===== config.mk =====
export PLATFORM = asap7
export DESIGN_NAME = tmr_ahb_arb
export DESIGN_NICKNAME = d
export VERILOG_FILES = /design/src/rtl/tmr_ahb_arb.sv
export SDC_FILE = /design/constraint.sdc
export NUM_CORES = 1
export LEC_CHECK = 0
export BUFFER_PORTS_ARGS = -buffer_cell BUFx2_ASAP7_75t_R
export CAP_MARGIN = 15
export CELL_PAD_IN_SITES_DETAIL_PLACEMENT = 0
export CELL_PAD_IN_SITES_GLOBAL_PLACEMENT = 1
export CORE_MARGIN = 1.5
export CORE_UTILIZATION = 31
export CORNER = WC
export CTS_BUF_LIST = BUFx8_ASAP7_75t_R
export DETAILED_ROUTE_END_ITERATION = 12
export MAX_ROUTING_LAYER = M5
export PLACE_DENSITY_LB_ADDON = 0.2
export SYNTH_ARGS = -nofsm -noshare
export SYNTH_HDL_FRONTEND = slang
export SYNTH_SLANG_ARGS = --single-unit

===== constraint.sdc =====
# times in ps, capacitances in fF
create_clock -name clk -period 420 [get_ports clk]
set_input_delay 84 -clock clk [delete_from_list [all_inputs] [get_ports clk]]
set_output_delay 84 -clock clk [all_outputs]
set_load 3 [all_outputs]

===== src/rtl/tmr_ahb_arb.sv =====
// tmr_ahb_arb: round-robin arbiter and AHB-lite master for one shared peripheral slave.
// N requesters use a req/gnt/done handshake. The block runs one single 32-bit transfer
// at a time, with an address phase followed by a data phase.
// Optional build macro TMR_AHB_ARB_TIMEOUT_EN ends a stalled data phase with an error
// after TMO wait cycles.
module tmr_ahb_arb #(
  parameter int unsigned N   = 2,
  parameter int unsigned AW  = 5,
  parameter int unsigned TMO = 16
) (
  input  logic            clk,
  input  logic            rst,
  input  logic [N-1:0]    req,
  input  logic [N-1:0]    req_we,
  input  logic [N*AW-1:0] req_addr,
  input  logic [N*32-1:0] req_wd,
  output logic [N-1:0]    gnt,
  output logic [N-1:0]    done,
  output logic [31:0]     rdata,
  output logic            err,
  output logic [AW-1:0]   haddr,
  output logic [31:0]     hwdata,
  input  logic [31:0]     hrdata,
  output logic            hwrite,
  output logic [1:0]      htrans,
  output logic [2:0]      hsize,
  output logic [2:0]      hburst,
  output logic            hsel,
  input  logic            hready,
  input  logic [1:0]      hresp,
  output logic            busy
);

  localparam int unsigned IW = (N > 1) ? $clog2(N) : 1;

  typedef enum logic [1:0] {StIdle, StAddr, StData} state_t;

  state_t          state_q, state_d;
  logic [IW-1:0]   ptr_q, ptr_d;
  logic [IW-1:0]   win_q, win_d;
  logic            we_q, we_d;
  logic [AW-1:0]   addr_q, addr_d;
  logic [31:0]     wd_q, wd_d;
  logic            found;
  logic            timeout;

  assign hsize  = 3'b010;
  assign hburst = 3'b000;
  assign busy   = (state_q != StIdle);

`ifdef TMR_AHB_ARB_TIMEOUT_EN
  localparam int unsigned CW = $clog2(TMO + 1);
  logic [CW-1:0] cnt_q;

  assign timeout = (cnt_q == CW'(TMO));

  // Wait-cycle counter; held at zero outside the data phase so it is clear on entry.
  always_ff @(posedge clk or posedge rst) begin
    if (rst) begin
      cnt_q <= '0;
    end else if (state_q != StData) begin
      cnt_q <= '0;
    end else if (!hready && !timeout) begin
      cnt_q <= cnt_q + 1'b1;
    end
  end
`else
  assign timeout = 1'b0;
`endif

  // Round-robin pick: the lowest requesting index at or after the pointer, wrapping.
  always_comb begin
    int unsigned j;
    j      = 0;
    found  = 1'b0;
    win_d  = win_q;
    we_d   = we_q;
    addr_d = addr_q;
    wd_d   = wd_q;
    for (int unsigned k = 0; k < N; k++) begin
      j = 32'(ptr_q) + k;
      if (j >= N) j = j - N;
      if (!found && req[j]) begin
        found  = 1'b1;
        win_d  = IW'(j);
        we_d   = req_we[j];
        addr_d = req_addr[j*AW +: AW];
        wd_d   = req_wd[j*32 +: 32];
      end
    end
  end

  // The pointer moves past the winner once its grant has been issued.
  always_comb begin
    ptr_d = ptr_q;
    if (state_q == StAddr) begin
      if (32'(win_q) == N - 1) ptr_d = '0;
      else                     ptr_d = win_q + 1'b1;
    end
  end

  // State register.
  always_ff @(posedge clk or posedge rst) begin
    if (rst) state_q <= StIdle;
    else     state_q <= state_d;
  end

  // Arbitration pointer and captured request. The capture happens only in idle, so later
  // changes on req do not disturb a transfer in flight.
  always_ff @(posedge clk or posedge rst) begin
    if (rst) begin
      ptr_q  <= '0;
      win_q  <= '0;
      we_q   <= 1'b0;
      addr_q <= '0;
      wd_q   <= '0;
    end else begin
      ptr_q <= ptr_d;
      if (state_q == StIdle && found) begin
        win_q  <= win_d;
        we_q   <= we_d;
        addr_q <= addr_d;
        wd_q   <= wd_d;
      end
    end
  end

  // Next-state logic.
  always_comb begin
    state_d = state_q;
    unique case (state_q)
      StIdle:  if (found) state_d = StAddr;
      StAddr:  state_d = StData;
      StData:  if (hready || timeout) state_d = StIdle;
      default: state_d = StIdle;
    endcase
  end

  // Output logic: AHB phase signals and per-requester handshake pulses.
  always_comb begin
    gnt    = '0;
    done   = '0;
    rdata  = '0;
    err    = 1'b0;
    haddr  = '0;
    hwdata = '0;
    hwrite = 1'b0;
    htrans = 2'b00;
    hsel   = 1'b0;
    unique case (state_q)
      StAddr: begin
        hsel       = 1'b1;
        htrans     = 2'b10;
        haddr      = addr_q;
        hwrite     = we_q;
        gnt[win_q] = 1'b1;
      end
      StData: begin
        hwdata = wd_q;
        if (hready) begin
          done[win_q] = 1'b1;
          rdata       = we_q ? 32'h0 : hrdata;
          err         = (hresp != 2'b00);
        end else if (timeout) begin
          done[win_q] = 1'b1;
          err         = 1'b1;
        end
      end
      default: ;
    endcase
  end

endmodule

==> results.sh, run 1 <==
export IMPL_die_w_um=15.0
export IMPL_synth_cells=371
export IMPL_drive_gt1_share_pct=54.4
export IMPL_start_util_pct=32.1
export IMPL_first_global_vias=3892
export IMPL_postRouteAntennaNets=0
export IMPL_mostFrequentLayoutCells="BUFx2, OR3x1, INVx1, TIEHIx1, DFFASRHQNx1"
export IMPL_drtIter0Drc=105
export IMPL_worstPathMaxFanout=8
export IMPL_grt_max_degree=33
export IMPL_skew_ps=3.99
export IMPL_cts_buffers=5
export IMPL_dr_pass1_iters=3
export IMPL_synth_seq_cells=42
export IMPL_peakVddDrop_uv=3520
export IMPL_wl_per_cell_um=2.22
export IMPL_dpl_hpwl_mm=1.10
export IMPL_p_leak_nw=864
export IMPL_finalMaxSlewViolations=0
export IMPL_crit_type="register to output port"
export IMPL_finalInstanceArea_um2=63.0
export IMPL_core_um2=139
export IMPL_arrival_ps=351
export IMPL_crit_required_ps=336
export IMPL_num_fill_cells=783
export IMPL_yosysSeqAreaShare_pct=35.8
export IMPL_clkSinkCount=42
export IMPL_setup_violations_final=62
export IMPL_cts_root_buf="BUFx8"
export IMPL_overflow=0
export IMPL_slew_headroom_pct=53.1
export IMPL_grt_usage_pct=9.56
export IMPL_place_inst=634
export IMPL_syn_area_per_cell_um2=0.120
export IMPL_fin_ws_ps=-15.3
export IMPL_tns_ps=-474
export IMPL_area_growth_pct=41.4
export IMPL_die_area_um2=225
export IMPL_layout_commonest_cell="BUFx2"
export IMPL_ctsHoldBuffers=0
export IMPL_routed_via_density=6.32
export IMPL_worstSkewPairLatency_ps=68
export IMPL_htreeDepth=2
export IMPL_drc=0
export IMPL_post_route_min_period_ps=435
export IMPL_rows=43
export IMPL_status="complete, but fails checks"
export IMPL_wl_mm=1.44
export IMPL_nNetsFinal=676
export IMPL_power_density_nw_per_um2=10900
export IMPL_min_path_type="input pin to asynchronous set/reset pin"
export IMPL_die_y_um=15.0
export IMPL_rsz0062_at_grt="true"
export IMPL_period_share_pct=104
export IMPL_fmax_ghz=2.30
export IMPL_grt_pass1_wl_mm=2.10
export IMPL_numPortBuffers=192
export IMPL_vias=4088
export IMPL_critPathLaunchType="register"
export IMPL_syn_area_um2=44.5
export IMPL_yosysWarnings=1
export IMPL_clockBufferDepth=2
export IMPL_placed_area_um2=57.4
export IMPL_power_uw=684
export IMPL_num_antenna_cells=0
export IMPL_finalNonFillerCells=647
export IMPL_worst_pin_slew_ps=150
export IMPL_yosysUniqueCellTypes=20
export IMPL_clkTransAtPathRegs_ps=24
export IMPL_hold_violations=0
export IMPL_cts_tree="built"
export IMPL_place_congestion=0.574
export IMPL_io_pins=200
export IMPL_drv_cap=0
export IMPL_worstSetupEndpointType="output port"
export IMPL_violations="setup timing"
[routing by layer]
layer  vias up  track usage, %  part of all wire [%]  routed length (um)
M7           -               -                     0                   0
M6           0               -                     0                   0
M5           0            4.29                   9.5                 137
M4         125            2.84                   9.9                 142
M3         336            12.7                    42                 604
M2        2105            16.5                    38                 552
M1        1522               -                     -                   -
[layout make-up]
cell class / instances / area, um^2 / share of cell area [%]
Clock inverter: 2 / 0.0875 / 0.139
Tie cell: 49 / 2.14 / 3.40
Inverter: 48 / 2.23 / 3.54
Sequential cell: 42 / 15.9 / 25.3
Clock buffer: 5 / 0.875 / 1.39
Timing Repair Buffer: 212 / 18.2 / 28.8
Tap cell: 86 / 2.51 / 3.98
Multi-Input combinational cell: 203 / 21.0 / 33.4
[worst max-delay path: stages, from the launching register on]
cell,delay [ps]
DFFASRHQNx1,111
AND2x4,48
AND3x4,54
AND2x2,36
BUFx3,32
[cell usage after synthesis (all sizes together)]
cell type  count  area (um^2)
TIEHI          1       0.0437
OR3           76         6.65
AOI21          1        0.117
DFFASRHQN     42         15.9
BUF           79         7.57
AO21           2        0.190
TIELO          1       0.0437
AND3          43         3.76
OA21           1        0.102
INV           48         2.11
AND2          33         2.89
MAJ            2        0.262
OA211         39         4.55
NAND2          3        0.321
[power breakdown]
group	leakage (nW)	internal (mW)	total, mW	switching, mW
sequential	111	0.168	0.186	0.0174
combinational	735	0.210	0.437	0.227
clock	17.2	0.0324	0.0616	0.0291
[through the flow]
stage / setup slack (ps) / util [%] / hold WS (ps)
final: -15.3 / 45.4 / 48.9
after floorplan: -0.000722 / - / 86.4
after CTS: -11.6 / 44.3 / 51.4
after detailed placement: 10.3 / 41.4 / 92.9
after global routing: -22.9 / 45.4 / 52.8
after global placement: 10.9 / 41.4 / 93.8
[timing repair]
item | CTS | global route
gates cloned | 3 | 0
resized for setup | 77 | 36
pin swaps | 1 | 2
setup buffers | 2 | 1
endpoints found under the setup margin | 77 | 103
[final timing paths]
path                                         from                      to  slack (ps)  depth (start not counted)
max in group asynchronous                     rst    wd_q[12]$_DFFE_PP0P_         239                          3
setup reg to reg           state_q[0]$_DFFE_PP0P_   addr_q[2]$_DFFE_PP0P_          24                          6
hold / removal                                rst    wd_q[29]$_DFFE_PP0P_          49                          2
hold reg to reg                 ptr_q$_DFFE_PP0P_       ptr_q$_DFFE_PP0P_          91                          1
setup / recovery           state_q[0]$_DFFE_PP0P_                rdata[8]         -15                          4
min in group clk                           hready  state_q[1]$_DFFE_PP0P_          79                          3
[sequential cells by signal, indices dropped and copies added, names as in the netlist]
signal   cells
wd_q        32
addr_q       5
state_q      2
ptr_q        1
we_q         1
win_q        1
[kinds of logic after synthesis]
family | count (synthesis) | share of synthesized area (%)
flip-flops | 42 | 35.8
other | 2 | 0.196
AO/OA/AOI/OAI | 43 | 11.1
AND/OR/NAND/NOR | 155 | 30.6
buffers and inverters | 127 | 21.7
adder cells (fa/ha/maj) | 2 | 0.589
(Power assumes the default switching activity.)
==> run 2, diff against run 1 <==
- BUFFER_PORTS_ARGS: -buffer_cell BUFx2_ASAP7_75t_R -> default
- CORE_UTILIZATION: 31 -> 42
- DONT_BUFFER_PORTS: default -> 1
==> results.sh, run 2 (synthesis gave the netlist of run 1 again) <==
export IMPL_status="complete, but fails checks"
export IMPL_violations="setup timing"
export IMPL_vias=3318
export IMPL_drv_cap=0
export IMPL_wirelength_m2_um=460
export IMPL_cts_tree="built"
export IMPL_nNetsFinal=483
export IMPL_num_antenna_cells=0
export IMPL_fmax_ghz=2.37
export IMPL_crit_path_max_incr_delay_ps=86
export IMPL_rows=37
export IMPL_wl_m4_um=143
export IMPL_skew_ps=3.47
export IMPL_grt_pass1_wl_mm=1.82
export IMPL_hold_violations=0
export IMPL_r2r_end="wd_q[15]$_DFFE_PP0P_"
export IMPL_p_int_uw=382
export IMPL_utilization_pct=47.6
export IMPL_worst_pin_slew_ps=230
export IMPL_regMostFlops="wd_q"
export IMPL_layout_commonest_cell="OR3x1"
export IMPL_crit_top_cell="AND2x4"
export IMPL_highest_layer="M5"
export IMPL_numPortBuffers=0
export IMPL_comb_power_share_pct=60.6
export IMPL_worstRegToRegCells=7
export IMPL_p_leak_nw=553
export IMPL_min_path_type="input pin to asynchronous set/reset pin"
export IMPL_reg_largest_list="wd_q: 32 flops, addr_q: 5 flops, state_q: 2 flops"
export IMPL_wl_m3_um=539
export IMPL_core_um2=102
export IMPL_io_pins=200
export IMPL_wl_per_cell_um=2.95
export IMPL_power_switching_uw=267
export IMPL_power_density_nw_per_um2=13300
export IMPL_drive_gt1_share_pct=38.2
export IMPL_peakVddDrop_uv=3510
export IMPL_setup_violations_final=26
export IMPL_critPathLaunchType="register"
export IMPL_cts_buffers=5
export IMPL_htreeDepth=2
export IMPL_overflow=0
export IMPL_finalMaxSlewViolations=0
export IMPL_mostFrequentLayoutCells="OR3x1, INVx1, TIEHIx1, DFFASRHQNx1, OA211x2"
export IMPL_grt_max_degree=43
export IMPL_clkSinkCount=42
export IMPL_die_w_um=13.3
export IMPL_clkTransAtPathRegs_ps=26
export IMPL_crit_required_ps=336
export IMPL_area_growth_pct=9.66
export IMPL_routed_via_density=7.49
export IMPL_power_uw=650
export IMPL_arrival_ps=338
export IMPL_drc=0
export IMPL_swShare_pct=41.1
export IMPL_post_route_min_period_ps=422
export IMPL_dr_pass1_iters=4
export IMPL_p_seq_share_pct=28.3
export IMPL_fin_ws_ps=-2.33
export IMPL_place_congestion=0.580
export IMPL_start_util_pct=43.4
export IMPL_slew_headroom_pct=28.1
export IMPL_tns_ps=-23.5
export IMPL_grt_usage_pct=10.8
export IMPL_worstSetupEndpointType="output port"
export IMPL_worstPathMaxFanout=8
export IMPL_postRouteAntennaNets=0
export IMPL_drtIter0Drc=138
export IMPL_worstSkewPairLatency_ps=69
export IMPL_crit_type="register to output port"
export IMPL_rsz0062_at_grt="true"
export IMPL_largest_reg_flops=32
export IMPL_clkPwrFrac_pct=11.0
export IMPL_ctsHoldBuffers=0
export IMPL_wl_mm=1.31
export IMPL_first_global_vias=3094
export IMPL_die_area_um2=177
export IMPL_clockBufferDepth=2
export IMPL_dpl_hpwl_um=926
export IMPL_cts_root_buf="BUFx8"
export IMPL_period_share_pct=101
export IMPL_r2r_start="state_q[1]$_DFFE_PP0P_"
export IMPL_ff2ff_setup_slack_ps=6
export IMPL_path_cells="BUFx3, AND2x4, AND3x4, AND2x4"
export IMPL_cp_slowest_cell="DFFASRHQNx1"
export IMPL_die_y_um=13.3
## run 2: cell types whose count changed in the layout (fill, tap and decap cells not counted), moves of 9 or more
cell / previous run / this run
AND3x1: 41 / 14
BUFx6f: 31 / 5
BUFx2: 159 / 7
AND3x4: 4 / 15
BUFx3: 18 / 3
AND2x4: 24 / 33
AND3x2: 1 / 17
AND2x2: 9 / 0
## run 2: repair_timing
action / CTS / global route
pin swaps: 4 / 2
setup buffers: 5 / 1
cloned: 3 / 2
endpoints found under the hold margin: 0 / 0
setup endpoints to repair: 74 / 104
resized for setup: 78 / 21
## run 2: worst max-delay path: cells and delay by family (launching register included)
kind                   cells  cell delay, ps
and+or+nand+nor            3             136
DFF                        1              86
buffers and inverters      1              42
## run 2: layout make-up
type,instances,area [um^2]
fill,561,53.7
multi-input combinational,203,23.0
sequential,42,15.9
timing repair buffer,19,2.20
inverter,48,2.19
tap,74,2.16
tie,49,2.14
clock buffer,6,1.05
clock inverter,2,0.146
## run 2: worst max-delay path by stage
| stage | start | end | cells past startpoint |
|---|---|---|---|
| 6_report | state_q[0]$_DFFE_PP0P_ | rdata[15] | 4 |
| 5_1_grt | state_q[1]$_DFFE_PP0P_ | rdata[15] | 4 |
| 4_1_cts | state_q[0]$_DFFE_PP0P_ | rdata[15] | 3 |
| 3_5_place_dp | state_q[1]$_DFFE_PP0P_ | wd_q[18]$_DFFE_PP0P_ | 6 |
| 3_3_place_gp | state_q[1]$_DFFE_PP0P_ | we_q$_DFFE_PP0P_ | 6 |
| 2_1_floorplan | state_q[1]$_DFFE_PP0P_ | rdata[11] | 6 |
## run 2: layer usage
metal / vias to the layer above / GRT usage, %
M1: 1137 / -
M2: 1720 / 17.5
M3: 313 / 13.6
M4: 148 / 4.19
M5: 0 / 6.24
M6: 0 / -
M7: - / -
## run 2: through the flow
stage                     cell area, um^2  hold WS (ps)  std cells  worst slack [ps]
after global routing                 48.8          25.8        443             -10.9
after CTS                            47.5          26.6        440             -15.0
after global placement               42.4          91.0        425              22.6
final                                48.8          24.8        443             -2.33
after detailed placement             42.4          90.6        425              16.9
after floorplan                      46.9          86.4        418         -0.000722
## run 2: power groups by stage
stage	registers (mW)	clock network, mW	logic, mW
after floorplan	0.184	0	0.421
after global placement	0.187	0	0.337
after detailed placement	0.187	0	0.339
after CTS	0.186	0.0733	0.373
after global routing	0.186	0.0764	0.413
final	0.184	0.0718	0.394
==> run 3, diff against run 2 <==
- SKIP_LAST_GASP: default -> 1
==> results.sh, run 3 (synthesis gave the netlist of run 1 again) <==
export IMPL_skew_ps=3.43
export IMPL_wl_per_cell_um=2.95
export IMPL_ff2ff_setup_slack_ps=5
export IMPL_setup_violations_final=25
export IMPL_grt_m2_usage_pct=17.4
export IMPL_drtIter0Drc=138
export IMPL_die_area_um2=177
export IMPL_clkSinkCount=42
export IMPL_worstPathMaxFanout=8
export IMPL_num_fill_cells=561
export IMPL_status="complete, but fails checks"
export IMPL_register_area_um2=15.9
export IMPL_power_density_nw_per_um2=13300
export IMPL_worstRegToRegCells=7
export IMPL_drive_gt1_share_pct=38.2
export IMPL_mostFrequentLayoutCells="OR3x1, INVx1, TIEHIx1, DFFASRHQNx1, OA211x2"
export IMPL_dr_pass1_iters=4
export IMPL_nNetsFinal=483
export IMPL_drv_cap=0
export IMPL_period_share_pct=101
export IMPL_r2r_end="wd_q[15]$_DFFE_PP0P_"
export IMPL_core_um2=102
export IMPL_ctsHoldBuffers=0
export IMPL_place_inst=425
export IMPL_cts_tree="built"
export IMPL_grt_max_degree=43
export IMPL_cpLargestDelayFamily="simple AND/OR/NAND/NOR gates"
export IMPL_vias=3306
export IMPL_place_congestion=0.580
export IMPL_grt_use_m3_pct=13.6
export IMPL_violations="setup timing"
export IMPL_reg_largest_list="wd_q: 32 flops, addr_q: 5 flops, state_q: 2 flops"
export IMPL_largest_reg_flops=32
export IMPL_worst_pin_slew_ps=231
export IMPL_slew_headroom_pct=27.9
export IMPL_area_growth_pct=9.66
export IMPL_postRouteAntennaNets=0
export IMPL_die_w_um=13.3
export IMPL_layout_commonest_cell="OR3x1"
export IMPL_grt_usage_pct=10.8
export IMPL_crit_required_ps=336
export IMPL_rows=37
export IMPL_grt_busiest_layer="M2"
export IMPL_numPortBuffers=0
export IMPL_routed_via_density=7.46
export IMPL_finalMaxSlewViolations=0
export IMPL_hold_violations=0
export IMPL_min_path_type="input pin to asynchronous set/reset pin"
export IMPL_die_y_um=13.3
export IMPL_critPathLaunchType="register"
export IMPL_multi_input_comb_area_um2=23.0
export IMPL_wl_mm=1.31
export IMPL_arrival_ps=338
export IMPL_regMostFlops="wd_q"
export IMPL_post_route_min_period_ps=422
export IMPL_clkTransAtPathRegs_ps=26
export IMPL_crit_type="register to output port"
export IMPL_timing_hold_ws_ps=24.7
export IMPL_tns_ps=-20.0
export IMPL_use_m4_pct=4.19
export IMPL_cts_root_buf="BUFx8"
export IMPL_cp_num_buf_inv=1
export IMPL_fin_ws_ps=-2.30
export IMPL_first_global_vias=3098
export IMPL_cts_buffers=5
export IMPL_worstSetupEndpointType="output port"
export IMPL_io_pins=200
export IMPL_peakVddDrop_uv=3510
export IMPL_cp_slowest_cell="DFFASRHQNx1"
export IMPL_fmax_ghz=2.37
export IMPL_path_cells="BUFx3, AND2x4, AND3x4, AND2x4"
export IMPL_num_antenna_cells=0
export IMPL_clockBufferDepth=2
export IMPL_drc=0
export IMPL_finalNonFillerCells=443
export IMPL_crit_top_cell="AND2x4"
export IMPL_start_util_pct=43.4
export IMPL_htreeDepth=2
export IMPL_rsz0062_at_grt="true"
export IMPL_grt_pass1_wl_mm=1.82
export IMPL_p_leak_nw=553
export IMPL_crit_path_max_incr_delay_ps=86
export IMPL_overflow=0
export IMPL_worstSkewPairLatency_ps=69
export IMPL_r2r_start="state_q[1]$_DFFE_PP0P_"
export IMPL_dpl_hpwl_um=926
[run 3: cell counts in the layout (fill, tap and decap cells not counted)]
No cell type changed its count.
[run 3: layout make-up]
class | count | share of cell area (%)
clock buffer | 6 | 2.15
clock inverter | 2 | 0.299
inverter | 48 | 4.48
multi-input combinational | 203 | 47.1
sequential | 42 | 32.6
tap | 74 | 4.42
tie | 49 | 4.39
timing repair buffer | 19 | 4.51
[run 3: metal layers]
metal | share of wire (%) | wire (um)
M5 | 12 | 163
M3 | 41 | 539
M6 | 0 | 0
M4 | 11 | 145
M7 | 0 | 0
M2 | 35 | 460
[run 3: stage by stage]
step	area, um^2	power [mW]	utilization (%)	worst slack (ps)
final	48.8	0.650	47.6	-2.30
after global routing	48.8	0.676	47.6	-10.9
after CTS	47.5	0.632	46.3	-15.0
after detailed placement	42.4	0.526	41.4	16.9
after global placement	42.4	0.524	41.4	22.6
after floorplan	46.9	0.606	-	-0.000722
[run 3: worst max-delay path by stage]
stage / startpoint / to / depth (start not counted)
6_report: state_q[0]$_DFFE_PP0P_ / rdata[15] / 4
5_1_grt: state_q[1]$_DFFE_PP0P_ / rdata[15] / 4
4_1_cts: state_q[0]$_DFFE_PP0P_ / rdata[15] / 3
3_5_place_dp: state_q[1]$_DFFE_PP0P_ / wd_q[18]$_DFFE_PP0P_ / 6
3_3_place_gp: state_q[1]$_DFFE_PP0P_ / we_q$_DFFE_PP0P_ / 6
2_1_floorplan: state_q[1]$_DFFE_PP0P_ / rdata[11] / 6
[run 3: repair_timing]
| item | CTS | global route |
|---|---|---|
| endpoints found under the setup margin | 74 | 104 |
| pin swaps | 4 | 2 |
| cloned | 3 | 2 |
| gates resized for setup | 76 | 23 |
| setup buffers | 5 | 1 |
[run 3: power by group]
group / switching (mW) / internal [mW] / total [mW] / leakage (nW)
clock: 0.0323 / 0.0394 / 0.0717 / 21.9
combinational: 0.219 / 0.175 / 0.395 / 420
sequential: 0.0161 / 0.168 / 0.184 / 111
total: 0.268 / 0.382 / 0.650 / 553
[run 3: worst register-to-register path, delay by kind of cell (launching register included)]
kind	cells	stage delay, ps
AO/OA/AOI/OAI	2	109
flip-flops	1	94
buffers and inverters	3	127
AND/OR/NAND/NOR	2	78
